The PDK used here is IHP SG13G2 with a modified .lib file: the timing, capacitance and power values were changed, while the .lef, .gds and wire RC files are unchanged. All results below are for the modified .lib, and differ from what the original PDK gives.

<file path="src/rtl/gcd_controller_if.sv">
// Host-side start/busy/done handshake bundle for gcd_controller.
interface gcd_controller_if #(
    parameter int WIDTH = 10
);
    logic             start;
    logic [WIDTH-1:0] a_in;
    logic [WIDTH-1:0] b_in;
    logic             busy;
    logic             done;
    logic             err;
    logic [WIDTH-1:0] gcd_out;

    modport master (output start, a_in, b_in, input busy, done, err, gcd_out);
    modport slave  (input start, a_in, b_in, output busy, done, err, gcd_out);
endinterface

</file>
<file path="src/rtl/gcd_controller.sv">
// Sequencing FSM for a subtractive GCD datapath with zero rejection and an iteration limit.
// Optional iteration-count output enabled by defining GCD_ITER_COUNT_EN.
module gcd_controller #(
    parameter int WIDTH    = 10,
    parameter int MAX_ITER = 1023,
    localparam int ITER_W  = $clog2(MAX_ITER + 1)
) (
    input  logic             clk,
    input  logic             rst_n,
    gcd_controller_if.slave  host,
    output logic [WIDTH-1:0] dp_a,
    output logic [WIDTH-1:0] dp_b,
    output logic             load_ab,
    output logic [1:0]       minus_sel,
    output logic             finished,
    input  logic [1:0]       who_greater,
    input  logic [WIDTH-1:0] result_in
`ifdef GCD_ITER_COUNT_EN
    ,
    output logic [ITER_W-1:0] iter_count
`endif
);

    typedef enum logic [3:0] {
        S_IDLE   = 4'd0,
        S_ZERO   = 4'd1,
        S_LOAD   = 4'd2,
        S_SETTLE = 4'd3,
        S_CMP    = 4'd4,
        S_SUB_A  = 4'd5,
        S_SUB_B  = 4'd6,
        S_FINISH = 4'd7,
        S_DONE   = 4'd8,
        S_ABORT  = 4'd9
    } state_t;

    localparam logic [ITER_W-1:0] ITER_MAX = ITER_W'(MAX_ITER);

    state_t            state_r;
    state_t            next_s;
    logic [ITER_W-1:0] iter_r;
    logic [WIDTH-1:0]  dp_a_r;
    logic [WIDTH-1:0]  dp_b_r;
    logic              done_r;
    logic              err_r;
    logic [WIDTH-1:0]  gcd_r;
    logic              busy_s;
    logic              load_ab_s;
    logic [1:0]        minus_sel_s;
    logic              finished_s;
    logic              accept_s;
    logic              zero_op_s;

    assign accept_s  = (state_r == S_IDLE) && host.start;
    assign zero_op_s = (host.a_in == {WIDTH{1'b0}}) || (host.b_in == {WIDTH{1'b0}});

    // State register
    always_ff @(posedge clk or negedge rst_n) begin
        if (!rst_n) begin
            state_r <= S_IDLE;
        end else begin
            state_r <= next_s;
        end
    end

    // Next-state decode
    always_comb begin
        next_s = state_r;
        case (state_r)
            S_IDLE: begin
                if (host.start) begin
                    if (zero_op_s) begin
                        next_s = S_ZERO;
                    end else begin
                        next_s = S_LOAD;
                    end
                end else begin
                    next_s = S_IDLE;
                end
            end
            S_ZERO:   next_s = S_IDLE;
            S_LOAD:   next_s = S_SETTLE;
            S_SETTLE: next_s = S_CMP;
            S_CMP: begin
                case (who_greater)
                    2'd0:    next_s = S_FINISH;
                    2'd1:    next_s = (iter_r == ITER_MAX) ? S_ABORT : S_SUB_A;
                    2'd2:    next_s = (iter_r == ITER_MAX) ? S_ABORT : S_SUB_B;
                    default: next_s = S_ABORT;
                endcase
            end
            S_SUB_A:  next_s = S_SETTLE;
            S_SUB_B:  next_s = S_SETTLE;
            S_FINISH: next_s = S_DONE;
            S_DONE:   next_s = S_IDLE;
            S_ABORT:  next_s = S_IDLE;
            default:  next_s = S_IDLE;
        endcase
    end

    // Moore datapath controls decoded from the state register
    always_comb begin
        busy_s      = (state_r != S_IDLE);
        load_ab_s   = 1'b0;
        minus_sel_s = 2'd0;
        finished_s  = 1'b0;
        case (state_r)
            S_LOAD:   load_ab_s   = 1'b1;
            S_SUB_A:  minus_sel_s = 2'd1;
            S_SUB_B:  minus_sel_s = 2'd2;
            S_FINISH: finished_s  = 1'b1;
            default: begin
                load_ab_s   = 1'b0;
                minus_sel_s = 2'd0;
                finished_s  = 1'b0;
            end
        endcase
    end

    // Operand latch and subtraction counter; operands only change on an accepted start
    always_ff @(posedge clk or negedge rst_n) begin
        if (!rst_n) begin
            dp_a_r <= {WIDTH{1'b0}};
            dp_b_r <= {WIDTH{1'b0}};
            iter_r <= {ITER_W{1'b0}};
        end else if (accept_s) begin
            dp_a_r <= host.a_in;
            dp_b_r <= host.b_in;
            iter_r <= {ITER_W{1'b0}};
        end else if (next_s == S_SUB_A || next_s == S_SUB_B) begin
            iter_r <= iter_r + ITER_W'(1);
        end
    end

    // Registered completion status; gcd_out/err hold until the next completion
    always_ff @(posedge clk or negedge rst_n) begin
        if (!rst_n) begin
            done_r <= 1'b0;
            err_r  <= 1'b0;
            gcd_r  <= {WIDTH{1'b0}};
        end else begin
            done_r <= 1'b0;
            case (state_r)
                S_ZERO, S_ABORT: begin
                    done_r <= 1'b1;
                    err_r  <= 1'b1;
                    gcd_r  <= {WIDTH{1'b0}};
                end
                S_DONE: begin
                    done_r <= 1'b1;
                    err_r  <= 1'b0;
                    gcd_r  <= result_in;
                end
                default: begin
                    err_r <= err_r;
                    gcd_r <= gcd_r;
                end
            endcase
        end
    end

`ifdef GCD_ITER_COUNT_EN
    logic [ITER_W-1:0] iter_count_r;

    // Subtraction count published alongside done
    always_ff @(posedge clk or negedge rst_n) begin
        if (!rst_n) begin
            iter_count_r <= {ITER_W{1'b0}};
        end else begin
            case (state_r)
                S_ZERO:          iter_count_r <= {ITER_W{1'b0}};
                S_DONE, S_ABORT: iter_count_r <= iter_r;
                default:         iter_count_r <= iter_count_r;
            endcase
        end
    end

    assign iter_count = iter_count_r;
`endif

    assign host.busy    = busy_s;
    assign host.done    = done_r;
    assign host.err     = err_r;
    assign host.gcd_out = gcd_r;
    assign dp_a         = dp_a_r;
    assign dp_b         = dp_b_r;
    assign load_ab      = load_ab_s;
    assign minus_sel    = minus_sel_s;
    assign finished     = finished_s;

endmodule

</file>
<file path="src/flat_wrapper.sv">
// flat-port wrapper written by rule: the top's interface ports become plain ports
module gcd_controller_flat 
#(
    parameter int WIDTH    = 10,
    parameter int MAX_ITER = 1023,
    localparam int ITER_W  = $clog2(MAX_ITER + 1)
)
  (clk, rst_n, dp_a, dp_b, load_ab, minus_sel, finished, who_greater, result_in, host_start, host_a_in, host_b_in, host_busy, host_done, host_err, host_gcd_out);
  gcd_controller_if #(.WIDTH(WIDTH)) host_i ();
  input  logic clk;
  input  logic rst_n;
  output logic [WIDTH-1:0] dp_a;
  output logic [WIDTH-1:0] dp_b;
  output logic load_ab;
  output logic [1:0] minus_sel;
  output logic finished;
  input  logic [1:0] who_greater;
  input  logic [WIDTH-1:0] result_in;
  input wire logic [$bits(host_i.start)-1:0] host_start;
  input wire logic [$bits(host_i.a_in)-1:0] host_a_in;
  input wire logic [$bits(host_i.b_in)-1:0] host_b_in;
  output wire logic [$bits(host_i.busy)-1:0] host_busy;
  output wire logic [$bits(host_i.done)-1:0] host_done;
  output wire logic [$bits(host_i.err)-1:0] host_err;
  output wire logic [$bits(host_i.gcd_out)-1:0] host_gcd_out;
  assign host_i.start = host_start;
  assign host_i.a_in = host_a_in;
  assign host_i.b_in = host_b_in;
  assign host_busy = host_i.busy;
  assign host_done = host_i.done;
  assign host_err = host_i.err;
  assign host_gcd_out = host_i.gcd_out;
  gcd_controller #(.WIDTH(WIDTH), .MAX_ITER(MAX_ITER)) u_core (.clk(clk), .rst_n(rst_n), .host(host_i), .dp_a(dp_a), .dp_b(dp_b), .load_ab(load_ab), .minus_sel(minus_sel), .finished(finished), .who_greater(who_greater), .result_in(result_in));
endmodule
</file>
<file path="config.mk">
export PLATFORM = ihp-sg13g2
export DESIGN_NAME = gcd_controller_flat
export DESIGN_NICKNAME = d
export VERILOG_FILES = /design/src/rtl/gcd_controller_if.sv /design/src/rtl/gcd_controller.sv /design/src/flat_wrapper.sv
export SDC_FILE = /design/constraint.sdc
export NUM_CORES = 1
export LEC_CHECK = 0
export BUFFER_PORTS_ARGS = -buffer_cell sg13g2_buf_2
export CAP_MARGIN = 25
export CORE_MARGIN = 30
export CORE_UTILIZATION = 47
export DETAILED_ROUTE_END_ITERATION = 12
export LIB_FILES = /design/modified/sg13g2_stdcell_typ_1p20V_25C.lib
export PLACE_DENSITY = 0.78
export REMOVE_ABC_BUFFERS = 1
export SLEW_MARGIN = 10
export SYNTH_ARGS = -nofsm -noshare
export SYNTH_HDL_FRONTEND = slang
export SYNTH_SLANG_ARGS = --single-unit
</file>
<file path="constraint.sdc">
create_clock -name clk -period 1.1 [get_ports clk]
set_input_delay 0.11 -clock clk [delete_from_list [all_inputs] [get_ports clk]]
set_output_delay 0.11 -clock clk [all_outputs]
set_load 0.005 [all_outputs]
</file>
<file path="ihp-sg13g2_excerpts/config.mk">
# Excerpt of ihp-sg13g2/config.mk
# The design's config.mk overrides what is set with ?=.
export DONT_USE_CELLS += \
sg13g2_lgcp_1 \
sg13g2_sighold \
sg13g2_slgcp_1 \
sg13g2_dfrbp_2
export IO_PLACER_V ?= Metal2
export IO_PLACER_H ?= Metal3
export MIN_ROUTING_LAYER    ?= Metal2
export MAX_ROUTING_LAYER    ?= Metal5
</file>
<file path="ihp-sg13g2_excerpts/tech.lef">
# Excerpt of ihp-sg13g2/lef/sg13g2_tech.lef
LAYER Metal1
  TYPE ROUTING ;
  DIRECTION HORIZONTAL ;
  PITCH 0.42 ;
  WIDTH 0.16 ;
END Metal1
LAYER Metal2
  TYPE ROUTING ;
  DIRECTION VERTICAL ;
  PITCH 0.48 ;
  WIDTH 0.20 ;
END Metal2
LAYER Metal3
  TYPE ROUTING ;
  DIRECTION HORIZONTAL ;
  PITCH 0.42 ;
  WIDTH 0.20 ;
END Metal3
LAYER Metal4
  TYPE ROUTING ;
  DIRECTION VERTICAL ;
  PITCH 0.48 ;
  WIDTH 0.20 ;
END Metal4
LAYER Metal5
  TYPE ROUTING ;
  DIRECTION HORIZONTAL ;
  PITCH 0.42 ;
  WIDTH 0.20 ;
END Metal5
# Excerpt of ihp-sg13g2/lef/sg13g2_stdcell.lef
SITE CoreSite
  CLASS CORE ;
  SIZE 0.48 BY 3.78 ;
END CoreSite
</file>
<file path="ihp-sg13g2_excerpts/setRC.tcl">
# Excerpt of ihp-sg13g2/setRC.tcl
# Resistance in kohm and capacitance in pF, per um of wire. Final timing uses extracted values instead.
set_layer_rc -layer Metal2 -resistance 2.53519E-03 -capacitance 1.69121E-04
set_layer_rc -layer Metal3 -resistance 1.54329E-03 -capacitance 1.82832E-04
set_layer_rc -layer Metal4 -resistance 6.31424E-04 -capacitance 1.66454E-04
set_layer_rc -layer Metal5 -resistance 6.84051E-04 -capacitance 8.57431E-05
set_wire_rc -signal -resistance 2.07259E-03 -capacitance 1.73072E-04
set_wire_rc -clock -resistance 2.48603E-03 -capacitance 1.44812E-04
</file>
<file path="ihp-sg13g2_excerpts/modified/cells.lib">
/* Modified .lib (not the original IHP SG13G2 values) */
/* Excerpt of the modified library that the flow read. It holds, for a selection of cell families,
   the type with the most instances after synthesis (run 1). It also covers part of the worst setup
   path after synthesis (run 1). Delay tables are given for some arcs of that path, cut to the rows
   and columns near its slews and loads. Of an arc's conditions, only those that set its delay on
   the path are kept. Further tables are examples, with their first few index points only. Other
   cells, attributes and tables are omitted. */
/* /design/modified/sg13g2_stdcell_typ_1p20V_25C.lib (modified) */
library (sg13g2_stdcell_typ_1p20V_25C) {
  delay_model : table_lookup;
  capacitive_load_unit (1,pf);
  leakage_power_unit : "1pW";
  time_unit : "1ns";
  voltage_unit : "1V";
  nom_voltage : 1.2;
  power_lut_template (POWER_7x7ds1) {
    variable_1 : input_transition_time;
    variable_2 : total_output_net_capacitance;
  }
  lu_table_template (TIMING_DELAY_7x7ds1) {
    variable_1 : input_net_transition;
    variable_2 : total_output_net_capacitance;
  }
  power_lut_template (passive_POWER_7x1ds1) {
    variable_1 : input_transition_time;
  }
  cell (sg13g2_a22oi_1) {
    area : 10.8486;
    cell_leakage_power : 244.402;
    pin (Y) {
      direction : "output";
      function : "!((A1*A2)+(B1*B2))";
      timing () {
        related_pin : "A1";
        timing_sense : negative_unate;
        timing_type : combinational;
        cell_rise (TIMING_DELAY_7x7ds1) {
          index_1 ("0.0186, 0.0966, 0.174");
          index_2 ("0.001, 0.0234, 0.039");
          values ( \
            "0.0508308, 0.174417, 0.259197", \
            "0.0771063, 0.205725, 0.290855", \
            "0.0927315, 0.231784, 0.317676" \
          );
        }
      }
      internal_power () {
        related_pin : "B2";
        rise_power (POWER_7x7ds1) {
          index_1 ("0.0186, 0.0966");
          index_2 ("0.001, 0.0234");
          values ( \
            "0.00276063, 0.00302131", \
            "0.00247813, 0.00278008" \
          );
        }
      }
    }
    pin (A1) {
      direction : "input";
      capacitance : 0.00276221;
    }
    pin (A2) {
      direction : "input";
      capacitance : 0.00275516;
    }
    pin (B1) {
      direction : "input";
      capacitance : 0.0027037;
    }
    pin (B2) {
      direction : "input";
      capacitance : 0.0026837;
    }
  }
  cell (sg13g2_and2_1) {
    area : 9.072;
    cell_leakage_power : 180.269;
    pin (X) {
      direction : "output";
      function : "(A*B)";
    }
    pin (A) {
      direction : "input";
      capacitance : 0.0022883;
    }
    pin (B) {
      direction : "input";
      capacitance : 0.00228251;
    }
  }
  cell (sg13g2_and3_2) {
    area : 12.7008;
    pin (X) {
      direction : "output";
      function : "(A*B*C)";
      timing () {
        related_pin : "B";
        timing_sense : positive_unate;
        timing_type : combinational;
        cell_rise (TIMING_DELAY_7x7ds1) {
          index_1 ("0.0186, 0.0966");
          index_2 ("0.001, 0.0468, 0.078");
          values ( \
            "0.171953, 0.298262, 0.362489", \
            "0.218089, 0.344962, 0.409517" \
          );
        }
      }
    }
    pin (A) {
      direction : "input";
      capacitance : 0.00229901;
    }
    pin (B) {
      direction : "input";
      capacitance : 0.00227156;
    }
    pin (C) {
      direction : "input";
      capacitance : 0.00227506;
    }
  }
  cell (sg13g2_buf_2) {
    area : 9.072;
    cell_leakage_power : 236.008;
    pin (X) {
      direction : "output";
      function : "A";
    }
    pin (A) {
      direction : "input";
      capacitance : 0.00280261;
    }
  }
  cell (sg13g2_buf_4) {
    area : 14.5152;
    pin (X) {
      direction : "output";
      function : "A";
      timing () {
        related_pin : "A";
        timing_sense : positive_unate;
        timing_type : combinational;
        cell_rise (TIMING_DELAY_7x7ds1) {
          index_1 ("0.0186, 0.0966");
          index_2 ("0.001, 0.0936");
          values ( \
            "0.0814921, 0.168443", \
            "0.129446, 0.217757" \
          );
        }
      }
    }
    pin (A) {
      direction : "input";
      capacitance : 0.0039613;
    }
  }
  cell (sg13g2_dfrbpq_1) {
    area : 48.9888;
    cell_leakage_power : 827.036;
    pin (Q) {
      direction : "output";
      function : "IQ";
      timing () {
        related_pin : "CLK";
        timing_sense : non_unate;
        timing_type : rising_edge;
        cell_rise (TIMING_DELAY_7x7ds1) {
          index_1 ("0.0186, 0.0966");
          index_2 ("0.001, 0.0234");
          values ( \
            "0.134428, 0.190538", \
            "0.166739, 0.223344" \
          );
        }
      }
    }
    pin (CLK) {
      direction : "input";
      capacitance : 0.00293586;
      internal_power () {
        rise_power (passive_POWER_7x1ds1) {
          index_1 ("0.0186, 0.0966, 0.174");
          values ( \
            "0.010384, 0.0100209, 0.0100457" \
          );
        }
      }
    }
    pin (D) {
      direction : "input";
      capacitance : 0.0015048;
    }
    pin (RESET_B) {
      direction : "input";
      capacitance : 0.00539186;
    }
    ff (IQ,IQN) {
      clear : "RESET_B'";
      clocked_on : "CLK";
      next_state : "D";
    }
  }
  cell (sg13g2_inv_1) {
    area : 5.4432;
    cell_leakage_power : 54.8128;
    pin (Y) {
      direction : "output";
      function : "!(A)";
      timing () {
        related_pin : "A";
        timing_sense : negative_unate;
        timing_type : combinational;
        cell_rise (TIMING_DELAY_7x7ds1) {
          index_1 ("0.0186, 0.0966");
          index_2 ("0.001, 0.0234, 0.039");
          values ( \
            "0.0172743, 0.0713134, 0.107635", \
            "0.0334601, 0.106998, 0.144767" \
          );
        }
      }
    }
    pin (A) {
      direction : "input";
      capacitance : 0.00266673;
    }
  }
  cell (sg13g2_mux2_1) {
    area : 18.144;
    cell_leakage_power : 369.509;
    pin (X) {
      direction : "output";
      function : "(!S*A0)+(S*A1)";
      timing () {
        related_pin : "S";
        timing_sense : negative_unate;
        timing_type : combinational;
        when : "(A0 * !A1)";
        cell_rise (TIMING_DELAY_7x7ds1) {
          index_1 ("0.0186, 0.0966");
          index_2 ("0.001, 0.0234");
          values ( \
            "0.138674, 0.221765", \
            "0.178636, 0.261851" \
          );
        }
      }
      internal_power () {
        related_pin : "S";
        rise_power (POWER_7x7ds1) {
          index_1 ("0.0186, 0.0966");
          index_2 ("0.001, 0.0234");
          values ( \
            "0.00717065, 0.00747132", \
            "0.00709849, 0.00738392" \
          );
        }
      }
    }
    pin (A0) {
      direction : "input";
      capacitance : 0.00261372;
    }
    pin (A1) {
      direction : "input";
      capacitance : 0.00271153;
    }
    pin (S) {
      direction : "input";
      capacitance : 0.00474729;
    }
  }
  cell (sg13g2_nand3_1) {
    area : 9.072;
    cell_leakage_power : 108.109;
    pin (Y) {
      direction : "output";
      function : "!(A*B*C)";
    }
    pin (A) {
      direction : "input";
      capacitance : 0.00262059;
    }
    pin (B) {
      direction : "input";
      capacitance : 0.00273864;
    }
    pin (C) {
      direction : "input";
      capacitance : 0.00271104;
    }
  }
  cell (sg13g2_nand4_1) {
    area : 10.8864;
    pin (Y) {
      direction : "output";
      function : "!(A*B*C*D)";
      timing () {
        related_pin : "D";
        timing_sense : negative_unate;
        timing_type : combinational;
        cell_fall (TIMING_DELAY_7x7ds1) {
          index_1 ("0.0186, 0.0966");
          index_2 ("0.001, 0.0234");
          values ( \
            "0.105355, 0.33133", \
            "0.138168, 0.368281" \
          );
        }
      }
    }
    pin (A) {
      direction : "input";
      capacitance : 0.00261264;
    }
    pin (B) {
      direction : "input";
      capacitance : 0.00273941;
    }
    pin (C) {
      direction : "input";
      capacitance : 0.00275645;
    }
    pin (D) {
      direction : "input";
      capacitance : 0.0027294;
    }
  }
  cell (sg13g2_nor2_1) {
    area : 7.2576;
    cell_leakage_power : 91.2159;
    pin (Y) {
      direction : "output";
      function : "!(A+B)";
    }
    pin (A) {
      direction : "input";
      capacitance : 0.0031319;
    }
    pin (B) {
      direction : "input";
      capacitance : 0.00300663;
    }
  }
  cell (sg13g2_nor3_2) {
    area : 16.3296;
    pin (Y) {
      direction : "output";
      function : "!(A+B+C)";
      timing () {
        related_pin : "C";
        timing_sense : negative_unate;
        timing_type : combinational;
        cell_fall (TIMING_DELAY_7x7ds1) {
          index_1 ("0.0186, 0.0966, 0.174");
          index_2 ("0.001, 0.0468");
          values ( \
            "0.02082, 0.0712869", \
            "0.041221, 0.115388", \
            "0.0516711, 0.148387" \
          );
        }
      }
    }
    pin (A) {
      direction : "input";
      capacitance : 0.00593248;
    }
    pin (B) {
      direction : "input";
      capacitance : 0.00592435;
    }
    pin (C) {
      direction : "input";
      capacitance : 0.00573901;
    }
  }
  cell (sg13g2_o21ai_1) {
    area : 9.072;
    cell_leakage_power : 141.837;
    pin (Y) {
      direction : "output";
      function : "!((A1+A2)*B1)";
      timing () {
        related_pin : "A1";
        timing_sense : negative_unate;
        timing_type : combinational;
        cell_rise (TIMING_DELAY_7x7ds1) {
          index_1 ("0.174, 0.3294");
          index_2 ("0.001, 0.0234");
          values ( \
            "0.10819, 0.269577", \
            "0.133171, 0.317795" \
          );
        }
      }
    }
    pin (A1) {
      direction : "input";
      capacitance : 0.00310183;
    }
    pin (A2) {
      direction : "input";
      capacitance : 0.00307335;
    }
    pin (B1) {
      direction : "input";
      capacitance : 0.00295286;
    }
  }
  cell (sg13g2_or3_2) {
    area : 14.5152;
    cell_leakage_power : 233.427;
    pin (X) {
      direction : "output";
      function : "(A+B+C)";
      timing () {
        related_pin : "A";
        timing_sense : positive_unate;
        timing_type : combinational;
        cell_rise (TIMING_DELAY_7x7ds1) {
          index_1 ("0.0186, 0.0966, 0.174");
          index_2 ("0.001, 0.0468, 0.078");
          values ( \
            "0.0632984, 0.125907, 0.163245", \
            "0.100508, 0.163718, 0.200948", \
            "0.127168, 0.192101, 0.229223" \
          );
        }
      }
    }
    pin (A) {
      direction : "input";
      capacitance : 0.00330968;
    }
    pin (B) {
      direction : "input";
      capacitance : 0.00322757;
    }
    pin (C) {
      direction : "input";
      capacitance : 0.00306779;
    }
  }
  cell (sg13g2_xor2_1) {
    area : 14.5152;
    cell_leakage_power : 306.796;
    pin (X) {
      direction : "output";
      function : "(A^B)";
      timing () {
        related_pin : "A";
        timing_sense : non_unate;
        timing_type : combinational;
        cell_rise (TIMING_DELAY_7x7ds1) {
          index_1 ("0.0186, 0.0966, 0.174");
          index_2 ("0.001, 0.0234");
          values ( \
            "0.0857403, 0.278374", \
            "0.127516, 0.3267", \
            "0.153081, 0.36738" \
          );
        }
      }
    }
    pin (A) {
      direction : "input";
      capacitance : 0.00494093;
    }
    pin (B) {
      direction : "input";
      capacitance : 0.00441662;
    }
  }
}
</file>
The following results are with the modified .lib, not the original.
==> Cells and area after synthesis (run 1), for the excerpt's cell types <==
{ "synth_cells_by_type": {"columns": ["cell", "count", "area_um2"], "rows": [
  ["dfrbpq_1", 46, 2253.5],
  ["mux2_1", 25, 453.6],
  ["inv_1", 19, 103.4],
  ["nor2_1", 14, 101.6],
  ["a22oi_1", 11, 119.3],
  ["nand3_1", 10, 90.7],
  ["o21ai_1", 10, 90.7],
  ["and2_1", 6, 54.4],
  ["nand4_1", 4, 43.5],
  ["or3_2", 3, 43.5],
  ["buf_2", 3, 27.2],
  ["nor3_2", 1, 16.3],
  ["buf_4", 1, 14.5],
  ["xor2_1", 1, 14.5],
  ["and3_2", 1, 12.7],
  ["other types (14)", 44, 422.8],
  ["total", 199, 3862.4]
]} }

==> Slew, load and delay along the worst setup path after synthesis (run 1) <==
Ideal clock, no wire load.
{ "synth_launch": {"path_type": "reg2reg", "launch_clock_arrival_ns": 0.0000} }
{ "synth_path_arcs": {"columns": ["cell", "arc", "edge_in_out", "input_transition_ns", "fanout", "load_cap_pF", "cell_delay_ns", "t_out_ns"], "rows": [
  ["dfrbpq_1", "CLK to Q", "rise to rise", 0.0000, 6, 0.0170, 0.1667, 0.1667],
  ["and3_2", "B to X", "rise to rise", 0.0676, 4, 0.0113, 0.2294, 0.3962],
  ["nand4_1", "D to Y", "rise to fall", 0.0714, 3, 0.0093, 0.2127, 0.6089],
  ["o21ai_1", "A1 to Y", "fall to rise", 0.1799, 1, 0.0041, 0.1318, 0.7407],
  ["buf_4", "A to X", "rise to rise", 0.0878, 9, 0.0313, 0.1529, 0.8936],
  ["nor3_2", "C to Y", "rise to fall", 0.0577, 1, 0.0047, 0.0361, 0.9297],
  ["mux2_1", "S to X", "fall to rise", 0.0281, 1, 0.0015, 0.1454, 1.0751]
]} }
{ "synth_capture": {"arrival_ns": 1.0751, "t_required_ns": 0.9972, "slack_ns": -0.0779} }

The following results are with the modified .lib, not the original.
==> results of run 1 <==
[per-layer routing]
layer	GRT usage [%]	vias to the layer above
Metal4	0	0
Metal2	14.7	895
Metal3	7.83	70
Metal5	0	-
Metal1	-	1018
[power groups by stage]
stage | sequential (mW) | combinational [mW] | clock [mW]
4_1_cts | 3.07 | 1.40 | 0.626
3_3_place_gp | 3.08 | 1.32 | 0
6_report | 3.08 | 1.44 | 0.604
3_5_place_dp | 3.10 | 1.36 | 0
2_1_floorplan | 3.10 | 0.587 | 0
5_1_grt | 3.12 | 1.59 | 0.687
[flip-flops by register name, summed over array words and instances, names as in the netlist]
| signal | flops |
|---|---|
| u_core.dp_a | 10 |
| u_core.dp_b | 10 |
| u_core.host.done | 1 |
| u_core.host.err | 1 |
| u_core.host.gcd_out | 10 |
| u_core.iter_r | 10 |
| u_core.state_r | 4 |
[cell type report]
cell class | count | area [um^2]
clock buffers | 11 | 149
fillers | 354 | 2540
inverters | 19 | 105
multi-input cells | 128 | 1510
flip-flops and latches | 46 | 2260
repair buffers | 132 | 1280
[per-stage QoR]
stage	util (%)	power, mW
floorplan	-	3.69
global placement	61.8	4.40
detailed placement	61.8	4.46
CTS	66.1	5.10
global route	67.6	5.40
finish	67.6	5.13
[logic make-up after synthesis]
family / count (synthesis) / synth area share (%)
flops: 46 / 58.3
simple gates: 74 / 18.1
buf+inv: 25 / 4.13
compound gates: 28 / 7.32
mux: 25 / 11.7
xor+xnor: 1 / 0.376
[worst min-delay path, cell delays in order]
cell     delay (ns)
buf_2          0.06
a22oi_1        0.06
inv_1          0.04
[worst max-delay path by stage]
stage | slack, ns | end | startpoint
global placement | -0.10 | u_core.iter_r[2]$_DFFE_PN0P_ | u_core.iter_r[7]$_DFFE_PN0P_
detailed placement | -0.11 | u_core.iter_r[2]$_DFFE_PN0P_ | u_core.iter_r[6]$_DFFE_PN0P_
floorplan | -0.55 | u_core.iter_r[8]$_DFFE_PN0P_ | u_core.state_r[0]$_DFF_PN0_
global route | -0.17 | u_core.iter_r[2]$_DFFE_PN0P_ | u_core.iter_r[2]$_DFFE_PN0P_
CTS | -0.07 | u_core.iter_r[2]$_DFFE_PN0P_ | u_core.iter_r[7]$_DFFE_PN0P_
finish | -0.11 | u_core.iter_r[8]$_DFFE_PN0P_ | u_core.iter_r[2]$_DFFE_PN0P_
[Yosys cell counts (all sizes together) (2+ instances only)]
master and instances:
nor3 7, buf 6, nand2 10, nand3 10
mux2 25, nand4 4, dfrbpq 46, o21ai 10
inv 19, or3 3, a22oi 11, nor4 6
or2 3, and2 6, and3 2, nand2b 3
nand3b 3, nor2 14, a21oi 5
[timing repair]
action / 4_1_cts / 5_1_grt
hold endpoints to repair: 6 / 3
setup endpoints to repair: 31 / 31
hold buffers: 6 / 3
setup buffers: 5 / 3
resized for setup: 11 / 14
pin swaps: 14 / 8
==> summary.md, run 1 <==
| Metric | Value |
|---|---|
| Status | `finished, violations left` |
| Failing checks | `setup timing` |
| Drt first pass iters | `4` |
| TritonCTS clock tree | `done` |
| CP Class | `register to register` |
| Avg WL per Cell | `28.3 um` |
| Min Clock Period, post-route | `1.21 ns` |
| PortBufs | `71` |
| Reg2reg path depth | `6` |
| Crit path depth | `6` |
| Net count, final | `371` |
| IO Count | `72` |
| Finish-stage setup viols | `9` |
| Worst Max-Slew Pin Slew | `0.291 ns` |
| Placed insts | `309` |
| P_leak | `296 nW` |
| Worst skew pair latency | `0.27 ns` |
| Avg Cell Area, Syn | `19.4 um^2` |
| Sequential-to-total area share from yosys stat | `58.3%` |
| Max Used Layer | `Metal4` |
| Crit path arrival time | `1.38 ns` |
| Skew final | `0.00685 ns` |
| Largest net degree at the start of global routing | `9` |
| Worst Min Path Start | `result_in[0]` |
| Initial antenna violation count | `0` |
| Worst hold path type | `primary input to register` |
| Yosys top cell area share | `58.3%` |
| Root Buffer | `buf_4` |
| Synth area leaders | `dfrbpq_1 58%, mux2_1 12%, a22oi_1 3.1%, inv_1 2.7%, nor2_1 2.6%` |
| Global route total overflow | `0` |
| Design area | `0.00531 mm^2` |
| Max-slew violation count | `0` |
| Reg-to-reg startpoint | `u_core.iter_r[2]$_DFFE_PN0P_` |
| Die area | `0.0227 mm^2` |
| Gr usage total | `5.42%` |
| DP Wirelength | `7320 um` |
| DRT Metal2 WL | `5450 um` |
| Synth unique cells | `29` |
| Critical-path cell list | `and3_2 -> nand4_1 -> buf_2 -> nor2_2 -> or4_1 -> mux2_1` |
| GPL Wtd Cong | `0.556` |
| Vias per cell | `5.90` |
| Register bit count reported by yosys | `46` |
| CTS sink count | `46` |
| Ys flop type | `dfrbpq_1` |
| Max VDD drop | `10700 uV` |
| Yosys Warn Count | `1` |
| Highest net fanout along the worst path | `4` |
| H-tree depth | `3` |
| Startpoint Class | `register` |
| Final setup margin | `-0.105 ns` |
| Commonest non-fill, non-tap cell in the layout | `buf_2` |
| Min Hold Slack | `0.0284 ns` |
| Die Y-Extent | `151 um` |
| Sw Pwr | `1.30 mW` |
| Logic pwr share | `28.1%` |
| Die W | `151 um` |
| Wire length on Metal3 | `3740 um` |
| Critical path endpoint category | `register` |
| Clk pwr share | `11.8%` |
| Core area | `0.00785 mm^2` |
| Post-synth top area cell | `dfrbpq_1` |
| P&R area growth vs syn | `37.3%` |
| FMAX | `0.830 GHz` |
| Ant diodes | `0` |
| Max-cap check violation count | `0` |
| R2R setup slack | `-0.11 ns` |
| Via count | `1983` |
| DRC | `0` |
| Total CTS buffers | `9` |
| Sw frac | `25.3%` |
| Tap cells | `0` |
| Pwr/cell area | `966 mW/mm^2` |
| Final std cells w/o fill | `336` |
| CTS clk-pin slew, worst paths | `0.05 ns` |
| Internal | `3.83 mW` |
| Metal4 WL | `320 um` |
| Most frequent cells in the layout | `84 x buf_2, 41 x dfrbpq_1, 33 x buf_1, 25 x mux2_1, 18 x inv_1` |
| Critical path's largest stage delay | `0.21 ns` |
| Vias in the first global route | `1970` |
| Post-DP Area | `0.00485 mm^2` |
| Detailed router's first-iteration violation count | `122` |
| Cell Rows | `23` |
| Slew margin rel. | `88.4%` |
| Synthesized area | `0.00386 mm^2` |
| Fin. Hold Viols | `0` |
| Hold EP | `u_core.host.gcd_out[0]$_DFFE_PN0P_` |
| Max clock buf depth | `2` |
| WP data required | `1.27 ns` |
| Pins over their fanout limit | `0` |
| Dpl ws | `-0.114 ns` |
| Share of layout cells above drive strength 1 | `36.3%` |
| CP bufs+invs | `1` |
| Reg-to-Reg End | `u_core.iter_r[8]$_DFFE_PN0P_` |
| Seq pwr share | `60.2%` |
| Number of cells produced by synthesis | `199` |
| Final worst-path cycle share | `110%` |
| Post-route ant nets | `0` |
| Setup TNS | `-0.585 ns` |
| Hold Path Depth | `3` |
| First-pass GRT wire length | `13300 um` |
| RSZ-0062 raised after global routing | `yes` |
| CP delay by family, top | `simple AND/OR/NAND/NOR gates` |
| CP max-delay cell | `and3_2` |
| Initial Utilization | `49.2%` |
| Final wirelength | `9510 um` |
No activity file was read; power rests on OpenSTA's default activity.
==> run 2, diff against run 1 <==
--- a/config.mk
+++ b/config.mk
@@ -7,8 +7,10 @@
 export LEC_CHECK = 0
 export BUFFER_PORTS_ARGS = -buffer_cell sg13g2_buf_2
 export CAP_MARGIN = 25
-export CORE_MARGIN = 30
-export CORE_UTILIZATION = 47
+export CELL_PAD_IN_SITES_DETAIL_PLACEMENT = 1
+export CELL_PAD_IN_SITES_GLOBAL_PLACEMENT = 2
+export CORE_MARGIN = 24
+export CORE_UTILIZATION = 31
 export DETAILED_ROUTE_END_ITERATION = 12
 export LIB_FILES = /design/modified/sg13g2_stdcell_typ_1p20V_25C.lib
 export PLACE_DENSITY = 0.78
The following results are with the modified .lib, not the original.
==> run 2 against run 1 <==
The flow still finishes with violations (setup timing). Sequential share of layout area decreased by 0.83 points. Register-to-register slack got worse by 0.03 ns. Sequential cell count unchanged. Critical path depth unchanged. Cell count increased by 3.0%. Utilization decreased by 22 points. Clock-buffer cell count unchanged. Sequential power about the same. Worst setup slack got worse by 0.028 ns. Die area increased by 12%. Largest power group unchanged.
==> summary.md, run 2 (synthesis results as in run 1) <==
| Metric | Value |
|---|---|
| Largest net degree at the start of global routing | `9` |
| Final core utilization | `45.8%` |
| Skew final | `0.00879 ns` |
| Gr usage total | `5.10%` |
| Power Total | `5.20 mW` |
| Reg-to-Reg End | `u_core.iter_r[8]$_DFFE_PN0P_` |
| Setup TNS | `-0.901 ns` |
| FMAX | `0.811 GHz` |
| Hold EP | `u_core.host.gcd_out[5]$_DFFE_PN0P_` |
| Reg-to-reg startpoint | `u_core.iter_r[0]$_DFFE_PN0P_` |
| Status | `finished, violations left` |
| Final setup margin | `-0.133 ns` |
| Die W | `160 um` |
| Worst Max-Slew Pin Slew | `0.286 ns` |
| Hold Path Depth | `3` |
| IO Count | `72` |
| Via count | `1924` |
| Reg2reg path depth | `6` |
| Pwr/cell area | `962 mW/mm^2` |
| Ant diodes | `0` |
| DRC | `0` |
| Max-slew violation count | `0` |
| RSZ-0062 raised after global routing | `yes` |
| Highest net fanout along the worst path | `4` |
| Most frequent cells in the layout | `85 x buf_2, 43 x buf_1, 43 x dfrbpq_1, 25 x mux2_1, 18 x inv_1` |
| Finish-stage setup viols | `11` |
| CTS sink count | `46` |
| First-pass GRT wire length | `14500 um` |
| PortBufs | `71` |
| P&R area growth vs syn | `39.8%` |
| Min Clock Period, post-route | `1.23 ns` |
| Vias per cell | `5.56` |
| Failing checks | `setup timing` |
| Startpoint Class | `register` |
| H-tree depth | `3` |
| Max clock buf depth | `2` |
| P_leak | `590 nW` |
| CTS clk-pin slew, worst paths | `0.06 ns` |
| Global route total overflow | `0` |
| Final wirelength | `9470 um` |
| Commonest non-fill, non-tap cell in the layout | `buf_2` |
| Drt first pass iters | `4` |
| Pins over their fanout limit | `0` |
| Core area | `0.0118 mm^2` |
| Critical path endpoint category | `register` |
| Net count, final | `381` |
| Root Buffer | `buf_4` |
| Die area | `0.0255 mm^2` |
| Worst skew pair latency | `0.28 ns` |
| Slew margin rel. | `88.6%` |
| Initial Utilization | `32.8%` |
| Final worst-path cycle share | `112%` |
| Crit path arrival time | `1.41 ns` |
| Detailed router's first-iteration violation count | `74` |
| Initial antenna violation count | `0` |
| Post-route ant nets | `0` |
| DP Wirelength | `7500 um` |
| Min Hold Slack | `0.0124 ns` |
| Total CTS buffers | `9` |
| Avg WL per Cell | `27.4 um` |
| WP data required | `1.28 ns` |
| R2R setup slack | `-0.13 ns` |
| CP Class | `register to register` |
| TritonCTS clock tree | `done` |
| Share of layout cells above drive strength 1 | `35.8%` |
| Tap cells | `0` |
| Vias in the first global route | `2125` |
| Worst hold path type | `primary input to register` |
| Max-cap check violation count | `0` |
| GPL Wtd Cong | `0.550` |
| Fin. Hold Viols | `0` |
| Max VDD drop | `7750 uV` |
| Die Y-Extent | `160 um` |
| Cell Rows | `28` |
| Worst Min Path Start | `result_in[5]` |
run 2: layout make-up:
cell class	instances	area, um^2
inverters	19	105
flip-flops and latches	46	2260
multi-input cells	128	1520
repair buffers	142	1370
fillers	817	6380
clock buffers	11	149
run 2: power by group:
group / internal (mW) / switching (mW)
sequential: 2.88 / 0.218
combinational: 0.762 / 0.706
clock: 0.245 / 0.385
run 2: repair_timing:
item                                    CTS  global route
pin swaps                                14             6
hold buffers                              4             4
gates cloned                              0             0
endpoints found under the setup margin   32            36
resized for setup                        11            14
setup buffers                             9             5
hold endpoints to repair                  4             4
run 2: worst max-delay path by stage:
stage / start / endpoint
global placement: u_core.state_r[1]$_DFF_PN0_ / u_core.dp_b[1]$_DFFE_PN0P_
detailed placement: u_core.iter_r[7]$_DFFE_PN0P_ / u_core.iter_r[1]$_DFFE_PN0P_
global route: u_core.iter_r[3]$_DFFE_PN0P_ / u_core.iter_r[8]$_DFFE_PN0P_
CTS: u_core.iter_r[3]$_DFFE_PN0P_ / u_core.iter_r[8]$_DFFE_PN0P_
floorplan: u_core.state_r[0]$_DFF_PN0_ / u_core.iter_r[8]$_DFFE_PN0P_
finish: u_core.iter_r[0]$_DFFE_PN0P_ / u_core.iter_r[8]$_DFFE_PN0P_
run 2: critical path, cell delays in order, from the launching register on:
cell	delay, ns
dfrbpq_2	0.17
and3_2	0.21
nand4_1	0.21
buf_2	0.16
nor2_2	0.10
or4_1	0.10
mux2_1	0.18
run 2: metrics by stage:
stage	cell area (um^2)	cells	setup slack, ns
3_3_place_gp	4910	315	-0.0996
3_5_place_dp	4910	315	-0.139
4_1_cts	5240	338	-0.0945
2_1_floorplan	3810	193	-0.554
6_report	5400	346	-0.133
5_1_grt	5400	346	-0.212
run 2: per-layer routing:
layer	GRT usage (%)	vias up	routed length, um
Metal1	-	1036	-
Metal2	12.8	882	5100
Metal3	8.11	6	4340
Metal4	0	0	31
Metal5	0	-	0
==> run 3, diff against run 2 <==
--- a/config.mk
+++ b/config.mk
@@ -5,7 +5,7 @@
 export SDC_FILE = /design/constraint.sdc
 export NUM_CORES = 1
 export LEC_CHECK = 0
-export BUFFER_PORTS_ARGS = -buffer_cell sg13g2_buf_2
+export BUFFER_PORTS_ARGS = -buffer_cell sg13g2_buf_4
 export CAP_MARGIN = 25
 export CELL_PAD_IN_SITES_DETAIL_PLACEMENT = 1
 export CELL_PAD_IN_SITES_GLOBAL_PLACEMENT = 2
The following results are with the modified .lib, not the original.
==> run 3 against run 2 <==
The run still ends with setup timing unresolved. Global-route usage barely moved. Sequential share of layout area fell by 3.1 points. Via count rose by 0.16%. Combinational power rose by 17%. Worst setup slack got worse by 0.025 ns. Design area rose by 7.9%. Wire length rose by 1.6%. First-iteration DRC count rose by 4.1%. Largest cell class unchanged.
==> summary.md, run 3 (synthesis results as in run 1) <==
| Metric | Value |
|---|---|
| Status | `finished, violations left` |
| Failing checks | `setup timing` |
| Final setup margin | `-0.158 ns` |
| Gr usage total | `5.14%` |
| Worst skew pair latency | `0.28 ns` |
| Slew margin rel. | `88.7%` |
| CP delay by family, top | `simple AND/OR/NAND/NOR gates` |
| P&R area growth vs syn | `50.9%` |
| Max-cap check violation count | `0` |
| CTS clk-pin slew, worst paths | `0.06 ns` |
| First-pass GRT wire length | `14700 um` |
| Die area | `0.0255 mm^2` |
| Post-route ant nets | `0` |
| Final core utilization | `49.4%` |
| P_leak | `575 nW` |
| Die W | `160 um` |
| Max VDD drop | `7550 uV` |
| Crit path top cell by count | `o21ai_1` |
| Placed insts | `315` |
| Critical-path cell list | `and3_2 -> nand4_1 -> o21ai_1 -> buf_4 -> nand3_1 -> o21ai_1` |
| Final worst-path cycle share | `114%` |
| Storage cell area | `0.00226 mm^2` |
| CTS sink count | `46` |
| Largest net degree at the start of global routing | `9` |
| Pwr/cell area | `939 mW/mm^2` |
| Area of the multi-input gates | `0.00154 mm^2` |
| Vias per cell | `5.62` |
| IO Count | `72` |
| Core area | `0.0118 mm^2` |
| Highest net fanout along the worst path | `8` |
| DP Wirelength | `7680 um` |
| Global route total overflow | `0` |
| Most frequent cells in the layout | `84 x buf_4, 43 x dfrbpq_1, 38 x buf_1, 25 x mux2_1, 18 x inv_1` |
| Max-slew violation count | `0` |
| Ant diodes | `0` |
| PortBufs | `71` |
| Critical path's largest stage delay | `0.23 ns` |
| Share of layout cells above drive strength 1 | `36.7%` |
| RSZ-0062 raised after global routing | `yes` |
| Crit path arrival time | `1.43 ns` |
| Drt first pass iters | `4` |
| DRT Metal2 WL | `5220 um` |
| Crit path depth | `6` |
| Root Buffer | `buf_4` |
| Initial antenna violation count | `0` |
| Detailed router's first-iteration violation count | `77` |
| DRC | `0` |
| TritonCTS clock tree | `done` |
| Final wirelength | `9620 um` |
| Commonest non-fill, non-tap cell in the layout | `buf_4` |
| CP bufs+invs | `1` |
| Worst hold path type | `primary input to asynchronous set/reset pin` |
| FMAX | `0.795 GHz` |
| Total CTS buffers | `9` |
| Fin. Hold Viols | `0` |
| Min Clock Period, post-route | `1.26 ns` |
| Net count, final | `378` |
| Max clock buf depth | `2` |
| Min Hold Slack | `0.0430 ns` |
| Vias in the first global route | `2136` |
| Pins over their fanout limit | `0` |
| Skew final | `0.00944 ns` |
| Avg WL per Cell | `28.0 um` |
| Initial Utilization | `32.8%` |
| H-tree depth | `3` |
| Startpoint Class | `register` |
| Die Y-Extent | `160 um` |
| Wire length on Metal3 | `4380 um` |
| WP data required | `1.27 ns` |
| CP max-delay cell | `nand4_1` |
| GPL Wtd Cong | `0.546` |
| Worst Max-Slew Pin Slew | `0.284 ns` |
| Finish-stage setup viols | `11` |
| Via count | `1927` |
| Final std cells w/o fill | `343` |
| Metal4 WL | `13 um` |
| Fill count | `764` |
| Reg2reg path depth | `6` |
| Tap cells | `0` |
| CP Class | `register to register` |
| Critical path endpoint category | `register` |
| Cell Rows | `28` |
-- run 3: cell types whose count changed in the layout (fill, tap and decap cells not counted), sizes merged --
cell and delta:
dlygate4sd3 +2, buf -5
-- run 3: cell type report --
type                            instances  area share (%)
Multi-Input combinational cell        128            26.4
Inverter                               19            1.81
Timing Repair Buffer                  139            30.4
Sequential cell                        46            38.8
Clock buffer                           11            2.55
-- run 3: worst register-to-register path, stage by stage (launching register included) --
cell	delay (ns)
dfrbpq_1	0.18
and3_2	0.21
nand4_1	0.23
o21ai_1	0.19
buf_4	0.19
nand3_1	0.10
o21ai_1	0.05
-- run 3: layer usage --
layer	track usage (%)	vias up	share of wire [%]
Metal3	8.38	8	46
Metal4	0	0	0.14
Metal1	-	1026	-
Metal5	0	-	0
Metal2	12.6	893	54
-- run 3: report_power, final --
group,switching [mW],total (mW),internal (mW)
Sequential,0.240,3.12,2.88
Combinational,0.732,1.72,0.990
Clock,0.387,0.632,0.245
-- run 3: worst paths after layout --
check / start / endpoint / slack (ns)
min in group clk: host_a_in[4] / u_core.dp_a[4]$_DFFE_PN0P_ / 0.06
max reg2reg: u_core.iter_r[0]$_DFFE_PN0P_ / u_core.iter_r[0]$_DFFE_PN0P_ / -0.16
min reg2reg: u_core.host.err$_DFFE_PN0P_ / u_core.host.err$_DFFE_PN0P_ / 0.28
max: u_core.iter_r[0]$_DFFE_PN0P_ / u_core.iter_r[0]$_DFFE_PN0P_ / -0.16
min: rst_n / u_core.host.done$_DFF_PN0_ / 0.04
max in group asynchronous: rst_n / u_core.dp_b[7]$_DFFE_PN0P_ / 0.62
-- run 3: what timing repair did --
item                                    in CTS  in global routing
endpoints found under the hold margin        8                  2
setup buffers                                2                  8
pin swaps                                    9                 12
endpoints found under the setup margin      42                 37
hold buffers                                 8                  2
resized for setup                           14                 13
-- run 3: metrics by stage --
step           power [mW]  cell area [um^2]  setup slack, ns  setup TNS (ns)
2_1_floorplan        3.69              3810           -0.554          -12.24
3_3_place_gp         4.75              5320           -0.138           -1.20
3_5_place_dp         4.79              5340           -0.178           -1.65
4_1_cts              5.47              5700           -0.167           -1.14
5_1_grt              5.80              5830           -0.297           -2.76
6_report             5.47              5830           -0.158           -1.20
